$ cat config.mk
export PLATFORM = ihp-sg13g2
export DESIGN_NAME = of_writeback_flat
export DESIGN_NICKNAME = d
export VERILOG_FILES = /design/src/rtl/of_writeback_if.sv /design/src/rtl/of_writeback.sv /design/src/flat_wrapper.sv
export SDC_FILE = /design/constraint.sdc
export NUM_CORES = 2
export LEC_CHECK = 0
export BUFFER_PORTS_ARGS = -buffer_cell sg13g2_buf_2
export CORE_UTILIZATION = 54
export CTS_CLUSTER_SIZE = 4
export DETAILED_ROUTE_END_ITERATION = 7
export GPL_ROUTABILITY_DRIVEN = 0
export PLACE_DENSITY_LB_ADDON = 0.08
export SYNTH_ARGS = -nofsm -noshare
export SYNTH_HDL_FRONTEND = slang
export SYNTH_SLANG_ARGS = --single-unit
$ cat constraint.sdc
create_clock -name clk -period 1.58 [get_ports clk]
set_clock_uncertainty 0.15 [all_clocks]
set_input_delay 0.079 -clock clk [delete_from_list [all_inputs] [get_ports clk]]
set_output_delay 0.079 -clock clk [all_outputs]
set_load 0.005 [all_outputs]
$ cat src/rtl/of_writeback_if.sv
// ============================================================================
// Module      : of_writeback_if
// Description : Result-row stream and memory write port of the OF writeback.
// Revision    : 1.0 - initial release
// ============================================================================
`default_nettype none

interface of_writeback_if #(
    parameter int SYS_COLS   = 8,
    parameter int P_BITWIDTH = 32,
    parameter int ADDR_W     = 16
);
    logic                           in_valid;
    logic [SYS_COLS*P_BITWIDTH-1:0] in_row;
    logic                           in_ready;
    logic                           mem_we;
    logic [ADDR_W-1:0]              mem_addr;
    logic [P_BITWIDTH-1:0]          mem_wdata;
    logic                           mem_gnt;

    // master: the writeback block; slave: the array and memory around it
    modport master (
        input  in_valid, in_row, mem_gnt,
        output in_ready, mem_we, mem_addr, mem_wdata
    );

    modport slave (
        output in_valid, in_row, mem_gnt,
        input  in_ready, mem_we, mem_addr, mem_wdata
    );
endinterface

`default_nettype wire

$ cat src/rtl/of_writeback.sv
// ============================================================================
// Module      : of_writeback
// Description : Captures result rows into a FIFO and serialises them, one
//               column per write, into the OF memory. Optional macro
//               OF_WRITEBACK_RELU_EN clamps negative words to zero on output.
// Revision    : 1.0 - initial release
// ============================================================================
`default_nettype none

module of_writeback #(
    parameter int SYS_COLS   = 8,
    parameter int P_BITWIDTH = 32,
    parameter int DEPTH      = 4,
    parameter int ADDR_W     = 16
) (
    input  wire logic              clk,
    input  wire logic              rst,
    input  wire logic              cfg_start,
    input  wire logic [ADDR_W-1:0] cfg_base,
    input  wire logic [ADDR_W-1:0] cfg_rows,
    of_writeback_if.master         bus,
    output logic                   busy,
    output logic                   done,
    output logic                   overflow
);

    localparam int COL_W = (SYS_COLS > 1) ? $clog2(SYS_COLS) : 1;
    localparam int PTR_W = $clog2(DEPTH);
    localparam logic [COL_W-1:0] C_LAST_COL = COL_W'(SYS_COLS - 1);

    typedef enum logic [1:0] {
        S_IDLE  = 2'd0,
        S_LOAD  = 2'd1,
        S_WRITE = 2'd2,
        S_DONE  = 2'd3
    } state_t;

    state_t                                r_state;
    logic [SYS_COLS*P_BITWIDTH-1:0]        r_fifo [DEPTH];
    logic [PTR_W:0]                        r_wptr;
    logic [PTR_W:0]                        r_rptr;
    logic [SYS_COLS-1:0][P_BITWIDTH-1:0]   r_shadow;
    logic [COL_W-1:0]                      r_col;
    logic [ADDR_W-1:0]                     r_row_cnt;
    logic [ADDR_W-1:0]                     r_rows;
    logic [ADDR_W-1:0]                     r_addr;
    logic                                  r_busy;
    logic                                  r_done;
    logic                                  r_overflow;

    logic                                  w_full;
    logic                                  w_empty;
    logic                                  w_push;
    logic                                  w_pop;
    logic [ADDR_W-1:0]                     w_row_next;
    logic [P_BITWIDTH-1:0]                 w_word;

    // Extra pointer bit distinguishes full from empty
    assign w_empty    = (r_wptr == r_rptr);
    assign w_full     = (r_wptr[PTR_W] != r_rptr[PTR_W]) &&
                        (r_wptr[PTR_W-1:0] == r_rptr[PTR_W-1:0]);
    assign w_push     = bus.in_valid && !w_full;
    assign w_pop      = (r_state == S_LOAD) && !w_empty;
    assign w_row_next = r_row_cnt + 1'b1;

    always_ff @(posedge clk) begin
        if (w_push) begin
            r_fifo[r_wptr[PTR_W-1:0]] <= bus.in_row;
        end
    end

    always_ff @(posedge clk) begin
        if (!rst) begin
            r_wptr     <= '0;
            r_rptr     <= '0;
            r_overflow <= 1'b0;
        end else begin
            if (w_push) begin
                r_wptr <= r_wptr + 1'b1;
            end
            if (w_pop) begin
                r_rptr <= r_rptr + 1'b1;
            end
            if (bus.in_valid && w_full) begin
                r_overflow <= 1'b1;
            end
        end
    end

    // Rows of a job are contiguous, so the address simply advances per grant
    always_ff @(posedge clk) begin
        if (!rst) begin
            r_state   <= S_IDLE;
            r_shadow  <= '0;
            r_col     <= '0;
            r_row_cnt <= '0;
            r_rows    <= '0;
            r_addr    <= '0;
            r_busy    <= 1'b0;
            r_done    <= 1'b0;
        end else begin
            r_done <= 1'b0;
            case (r_state)
                S_IDLE: begin
                    if (cfg_start) begin
                        r_rows    <= cfg_rows;
                        r_addr    <= cfg_base;
                        r_row_cnt <= '0;
                        r_col     <= '0;
                        r_busy    <= 1'b1;
                        r_state   <= (cfg_rows == '0) ? S_DONE : S_LOAD;
                    end
                end
                S_LOAD: begin
                    if (!w_empty) begin
                        r_shadow <= r_fifo[r_rptr[PTR_W-1:0]];
                        r_col    <= '0;
                        r_state  <= S_WRITE;
                    end
                end
                S_WRITE: begin
                    if (bus.mem_gnt) begin
                        r_addr <= r_addr + 1'b1;
                        if (r_col == C_LAST_COL) begin
                            r_col     <= '0;
                            r_row_cnt <= w_row_next;
                            r_state   <= (w_row_next == r_rows) ? S_DONE : S_LOAD;
                        end else begin
                            r_col <= r_col + 1'b1;
                        end
                    end
                end
                S_DONE: begin
                    r_done  <= 1'b1;
                    r_busy  <= 1'b0;
                    r_state <= S_IDLE;
                end
                default: r_state <= S_IDLE;
            endcase
        end
    end

    assign w_word = r_shadow[r_col];

`ifdef OF_WRITEBACK_RELU_EN
    assign bus.mem_wdata = w_word[P_BITWIDTH-1] ? '0 : w_word;
`else
    assign bus.mem_wdata = w_word;
`endif

    assign bus.in_ready = !w_full;
    assign bus.mem_we   = (r_state == S_WRITE);
    assign bus.mem_addr = r_addr;
    assign busy         = r_busy;
    assign done         = r_done;
    assign overflow     = r_overflow;

endmodule

`default_nettype wire
$ cat src/flat_wrapper.sv
// flat-port wrapper written by rule: the top's interface ports become plain ports
module of_writeback_flat 
#(
    parameter int SYS_COLS   = 8,
    parameter int P_BITWIDTH = 32,
    parameter int DEPTH      = 4,
    parameter int ADDR_W     = 16
)
  (clk, rst, cfg_start, cfg_base, cfg_rows, busy, done, overflow, bus_in_valid, bus_in_row, bus_mem_gnt, bus_in_ready, bus_mem_we, bus_mem_addr, bus_mem_wdata);
  of_writeback_if #(.SYS_COLS(SYS_COLS), .P_BITWIDTH(P_BITWIDTH), .ADDR_W(ADDR_W)) bus_i ();
  input  wire logic clk;
  input  wire logic rst;
  input  wire logic cfg_start;
  input  wire logic [ADDR_W-1:0] cfg_base;
  input  wire logic [ADDR_W-1:0] cfg_rows;
  output logic busy;
  output logic done;
  output logic overflow;
  input wire logic [$bits(bus_i.in_valid)-1:0] bus_in_valid;
  input wire logic [$bits(bus_i.in_row)-1:0] bus_in_row;
  input wire logic [$bits(bus_i.mem_gnt)-1:0] bus_mem_gnt;
  output wire logic [$bits(bus_i.in_ready)-1:0] bus_in_ready;
  output wire logic [$bits(bus_i.mem_we)-1:0] bus_mem_we;
  output wire logic [$bits(bus_i.mem_addr)-1:0] bus_mem_addr;
  output wire logic [$bits(bus_i.mem_wdata)-1:0] bus_mem_wdata;
  assign bus_i.in_valid = bus_in_valid;
  assign bus_i.in_row = bus_in_row;
  assign bus_i.mem_gnt = bus_mem_gnt;
  assign bus_in_ready = bus_i.in_ready;
  assign bus_mem_we = bus_i.mem_we;
  assign bus_mem_addr = bus_i.mem_addr;
  assign bus_mem_wdata = bus_i.mem_wdata;
  of_writeback #(.SYS_COLS(SYS_COLS), .P_BITWIDTH(P_BITWIDTH), .DEPTH(DEPTH), .ADDR_W(ADDR_W)) u_core (.clk(clk), .rst(rst), .cfg_start(cfg_start), .cfg_base(cfg_base), .cfg_rows(cfg_rows), .bus(bus_i), .busy(busy), .done(done), .overflow(overflow));
endmodule
* Yosys cells after proc, flatten, opt, wreduce, memory -nomap -nowiden
Memory sizes are Yosys's and may differ from the RTL's. A register that Yosys moved wholly into a read port is not among the register bits. Cells that the tools add are included.
Cells by class: reduce and logical (&&, ||, !) cells 19, add/sub/neg operators 5, muxes and demuxes 26, bitwise operators 1, $lt $le $gt $ge 1, equal/unequal tests 12
Operators by type and width (count):
- 32-bit binary-select mux with 3-bit select | 1
- 16-bit two-way mux | 5
- 16-bit one-hot mux with 2 select lines | 2
- 16-bit by 1-bit adder with 16-bit output (second input constant) | 2
- 32-bit two-way mux | 1
- 16-bit == test | 1
- 16-bit logical NOT | 1
- 2-bit two-way mux | 6
- 3-bit two-way mux | 4
- 4-bit AND reduction | 3
- 3-bit by 1-bit adder with 3-bit output (second input constant) | 3
- 3-bit one-hot mux with 3 select lines | 1
- 2-bit one-hot mux with 4 select lines | 1
- 2-bit inequality test (second input constant) | 3
- 2-bit AND reduction | 3
- 2-bit == test (second input constant) | 2
- 1-bit logical AND | 4
- 3-bit by 4-bit < comparator with 1-bit output (second input constant) | 1
- 1-bit two-way mux | 4
- 2-bit nonzero test | 2
- 3-bit == test | 1
- 3-bit == test (second input constant) | 1
- 1-bit logical NOT | 3
- 3-bit AND reduction | 1
- other kinds (8) | 8
Word-level totals: bits of input ports 293, RAM bits 1024, output and inout port bits 53, logic and storage cells 75, bits in registers 62, memories kept 1
Memories:
- u_core.r_fifo | depth 4, bits a word 256, rd ports 1, clocked after memory_dff 1, write ports 1, line of_writeback.sv:39 | logic [SYS_COLS*P_BITWIDTH-1:0] r_fifo [DEPTH];

* Longest topological paths before layout
word-level depth 6, depth in mapped cells 12, gate-level depth less buffers 8

* Least setup slack after synthesis
OpenSTA, ideal clock, no wires.
kind register -> register, start register u_core.r_row_cnt[2], end register u_core.r_state[1], setup slack 15 ps, stages on the path, launching flop included 10, data required time 1313 ps, data arrival time 1299 ps, path buffers 3, clock period less this slack 1565 ps, setup time 117 ps, cell sequence dfrbpq_1 buf_16 nand3_1 buf_4 nor4_2 and2_1 buf_8 mux2_2 nor4_2 a21o_1
Between the ends: longest elaborated chain between the ends 6
Ends and longest elaborated chain:
- start, declared | line of_writeback.sv:44 | logic [ADDR_W-1:0] r_row_cnt;
- start signal, assigned | line of_writeback.sv:126 | r_row_cnt <= w_row_next;
- 16-bit by 1-bit adder with 16-bit output | line of_writeback.sv:64 | assign w_row_next = r_row_cnt + 1'b1;
- 16-bit == test | line of_writeback.sv:127 | r_state <= (w_row_next == r_rows) ? S_DONE : S_LOAD;
- 2-bit two-way mux | line of_writeback.sv:127
- 2-bit two-way mux | line of_writeback.sv:124 | if (r_col == C_LAST_COL) begin
- 2-bit two-way mux | line of_writeback.sv:122 | if (bus.mem_gnt) begin
- 2-bit one-hot mux with 4 select lines | line of_writeback.sv:103 | case (r_state)
- end signal, assigned | line of_writeback.sv:111 | r_state <= (cfg_rows == '0) ? S_DONE : S_LOAD;
- end signal, assigned | line of_writeback.sv:127
- end, declared | line of_writeback.sv:38 | state_t r_state;
No other way between the ends. The select of a mux whose other input is x is not followed. A chain may end at the register's enable or synchronous reset.

* Worst setup path after layout
start register u_core.r_col[0], end output port bus_mem_wdata[16]
Between the ends: longest elaborated chain between the ends 2
Ends and longest elaborated chain:
- start, declared | line of_writeback.sv:43 | logic [COL_W-1:0] r_col;
- start signal, assigned | line of_writeback.sv:129 | r_col <= r_col + 1'b1;
- 32-bit binary-select mux with 3-bit select | line of_writeback.sv:143 | assign w_word = r_shadow[r_col];
- 32-bit two-way mux (implied by the code) | line of_writeback.sv:143
- end, declared | line flat_wrapper.sv:25 | output wire logic [$bits(bus_i.mem_wdata)-1:0] bus_mem_wdata;
No other way between the ends. The select of a mux whose other input is x is not followed.

==> flow_summary.yaml <==
outcome:
  outcome: "finished with violations"
  violations: "max-fanout violations, negative setup slack"
die:
  taps: 0
  ioPinCount: 346
  start_util_pct: 54.57
  fp.dieW_um: 492.9
  die_area_mm2: 0.2430
  die_h_um: 492.9
  num_rows: 120
  core-area_mm2: 0.2075
sta:
  drv_fanout: 1
  relSlewSlack_pct: 89.22
  finalSetupViolCount: 50
  whs_ps: 94.87
  worstMarginPinSlew_ps: 270.3
  hold_violations: 0
  grt_setup_unrepaired: "true"
  finalCriticalPeriod_ps: 1788
  period_share_pct: 113.2
  maxSlewViolCount: 0
  worst_slack_ps: -207.8
  fmax_ghz: 0.5593
global_routing:
  grt_start_max_net_pins: 17
  grtUsageTotal_pct: 12.55
  antenna_found_initial: 11
  grt_pass1_vias: 42671
  grt.overflow.total: 0
  grt_pass1_wl_mm: 350.0
synth:
  yosys_warnings: 1
  avgSynthCellArea_um2: 28.70
  synth-main-ff-cell: "dfrbpq_1"
  ys_ff_latch: 1342
  synth.top_cell.area_share_pct: 58.07
  syn_inst: 3945
  synthesis.area_mm2: 0.1132
  yosys-top-cells-area: "dfrbpq_1, mux2_1, mux4_1"
  ys_seq_area_share_pct: 58.07
  synth_cell_types: 38
  synth_area_leader_cell: "dfrbpq_1"
final_layout:
  n_antenna_cell: 0
  drive_gt1_share_pct: 18.63
  fin_nets: 7117
  areaGrowthSynthToFinish_pct: 43.47
clock_network:
  cts_root_buf: "buf_16"
  clk_pin_slew_ps: 20
  cts_buffers: 417
  clockBufferDepth: 4
  cts_tree: "done"
  cts.sinks: 1342
  insertion_delay_ps: 440
  htree_num_levels: 6
routing:
  dr_wl_metal4_mm: 3.286
  via_per_inst: 5.666
  post_drt_wl_per_cell_um: 35.60
  drt_iter0_drc: 1751
  via_count: 38932
  route.detailed.drc: 0
  antenna_left: 0
  wl_metal3_mm: 114.7
  wirelength_mm: 244.6
  wl_metal2_mm: 126.5
  firstDrtPassIters: 5
job:
  drv_cap: 0
power_and_ir_drop:
  ir_worst_vdd_mv: 22.57
  p_sw_mw: 23.23
  p_int_mw: 110.6
  leakage_nw: 4678
  switching_share_pct: 17.35
  comb_power_share_pct: 11.0
  p_per_area_mw_per_mm2: 824.0
  p_clk_share_pct: 42.9
  power.total_mw: 133.9
  p_seq_share_pct: 46.1
worst_setup_path:
  cp_max_fo: 6
  end_kind: "output port"
  cp.arrival_ps: 1560
  path_class: "reg2out"
  startpoint_type: "flip-flop"
  crit_required_ps: 1350
hold_path:
  hp-class: "in2reg"
placed_design:
  hpwlAfterDp_mm: 179.0
  numPortBuffers: 345
## critical path, stage by stage (launching register included)
cell and delay, ps:
dfrbpq_2 190, buf_16 80, buf_16 70, buf_2 90, mux4_1 340, mux2_2 220
buf_2 100
## cell usage in the layout, fill, tap and decap left out, drive strengths merged
master / instances
inv: 32
dfrbpq: 1342
or4: 2
or2: 7
a221oi: 7
buf: 1445
and4: 5
dlygate4sd3: 464
nor4: 10
or3: 2
o21ai: 45
xnor2: 11
a22oi: 14
nand2b: 9
mux2: 1317
nor2b: 24
nor2: 59
xor2: 10
nand4: 9
tiehi: 1342
nand3b: 3
nand2: 28
and2: 265
a21o: 7
mux4: 320
a21oi: 56
nand3: 18
nor3: 15
and3: 3
## area by class of cell
type,count,area [um^2]
Multi-Input combinational cell,2246,41880
Tie cell,1342,9740
Clock inverter,1,7.258
Clock buffer,465,21090
Fill cell,6803,45050
Timing Repair Buffer,1444,23790
Inverter,31,172.4
Sequential cell,1342,65750
## what timing repair did
action	in CTS	in global routing
hold buffers	459	5
endpoints found under the hold margin	1154	6
endpoints found under the setup margin	722	945
cloned	0	0
setup buffers	17	77
resized for setup	85	422
pin swaps	2	11
## kinds of logic (layout without fill, tap and decap cells)
group                     after synthesis  after routing  share of synthesized area (%)
muxes                                1637           1637                          31.88
xor gates and xnor gates               21             21                         0.2692
other                                   1           1342                       0.006410
DFF                                  1342           1342                          58.07
AOI/OAI and AO/OA                     129            129                          1.116
and+or+nand+nor                       459            459                          3.670
buffers and inverters                 356           1941                          4.997
## power by group through the flow
stage | Sequential (mW) | Clock [mW] | Combinational (mW)
detailed placement | 61.9 | 0 | 12.8
floorplan | 60.4 | 0 | 10.1
global placement | 61.7 | 0 | 12.6
global route | 62.4 | 59.1 | 15.7
finish | 61.7 | 57.4 | 14.7
CTS | 61.7 | 57.4 | 13.8
## flip-flops by register name (all words and copies together) (netlist names)
register and count:
u_core.bus.mem_addr 16, u_core.busy 1, u_core.done 1, u_core.overflow 1, u_core.r_col 3, u_core.r_fifo 1024
u_core.r_row_cnt 16, u_core.r_rows 16, u_core.r_rptr 3, u_core.r_shadow 256, u_core.r_state 2, u_core.r_wptr 3
## cells in the mapped netlist, types with 14 or more instances
master and instances:
buf_8 99, inv_1 30, dfrbpq_1 1342, a21oi_1 55
nor2_1 59, mux4_1 320, mux2_1 1316, buf_1 113
nor2b_1 24, a22oi_1 14, buf_2 43, buf_4 40
nand3_1 18, and2_1 265, o21ai_1 45, buf_16 30
nand2_1 25
## stage by stage
stage	utilization [%]	instances	setup WS, ps	instance area (um^2)	TNS, ps
floorplan	-	5286	14.66	123000	0
global placement	61.54	5855	-110.2	127700	-30100
detailed placement	61.54	5855	-93.97	127700	-22060
CTS	75.67	6797	-373.4	157000	-10260
global route	78.29	6871	-387.5	162400	-32160
finish	78.29	6871	-207.8	162400	-5430
## worst paths after layout
check                                       startpoint                      to  slack [ps]  depth (start not counted)
worst max-delay path                   u_core.r_col[0]       bus_mem_wdata[16]        -210                          6
worst min-delay path                    bus_in_row[15]    u_core.r_fifo[0][15]          90                          3
worst max register to register        u_core.r_wptr[2]   u_core.r_fifo[0][173]         -20                         10
worst min register to register  u_core.bus.mem_addr[8]  u_core.bus.mem_addr[8]         160                          2
## metal layers
metal	up-vias	GRT usage (%)	share of wire (%)
Metal5	-	0	0.059
Metal4	18	0.2107	1.3
Metal1	20479	-	-
Metal3	453	21.85	47
Metal2	17982	28.65	52
(Power assumes the default switching activity.)
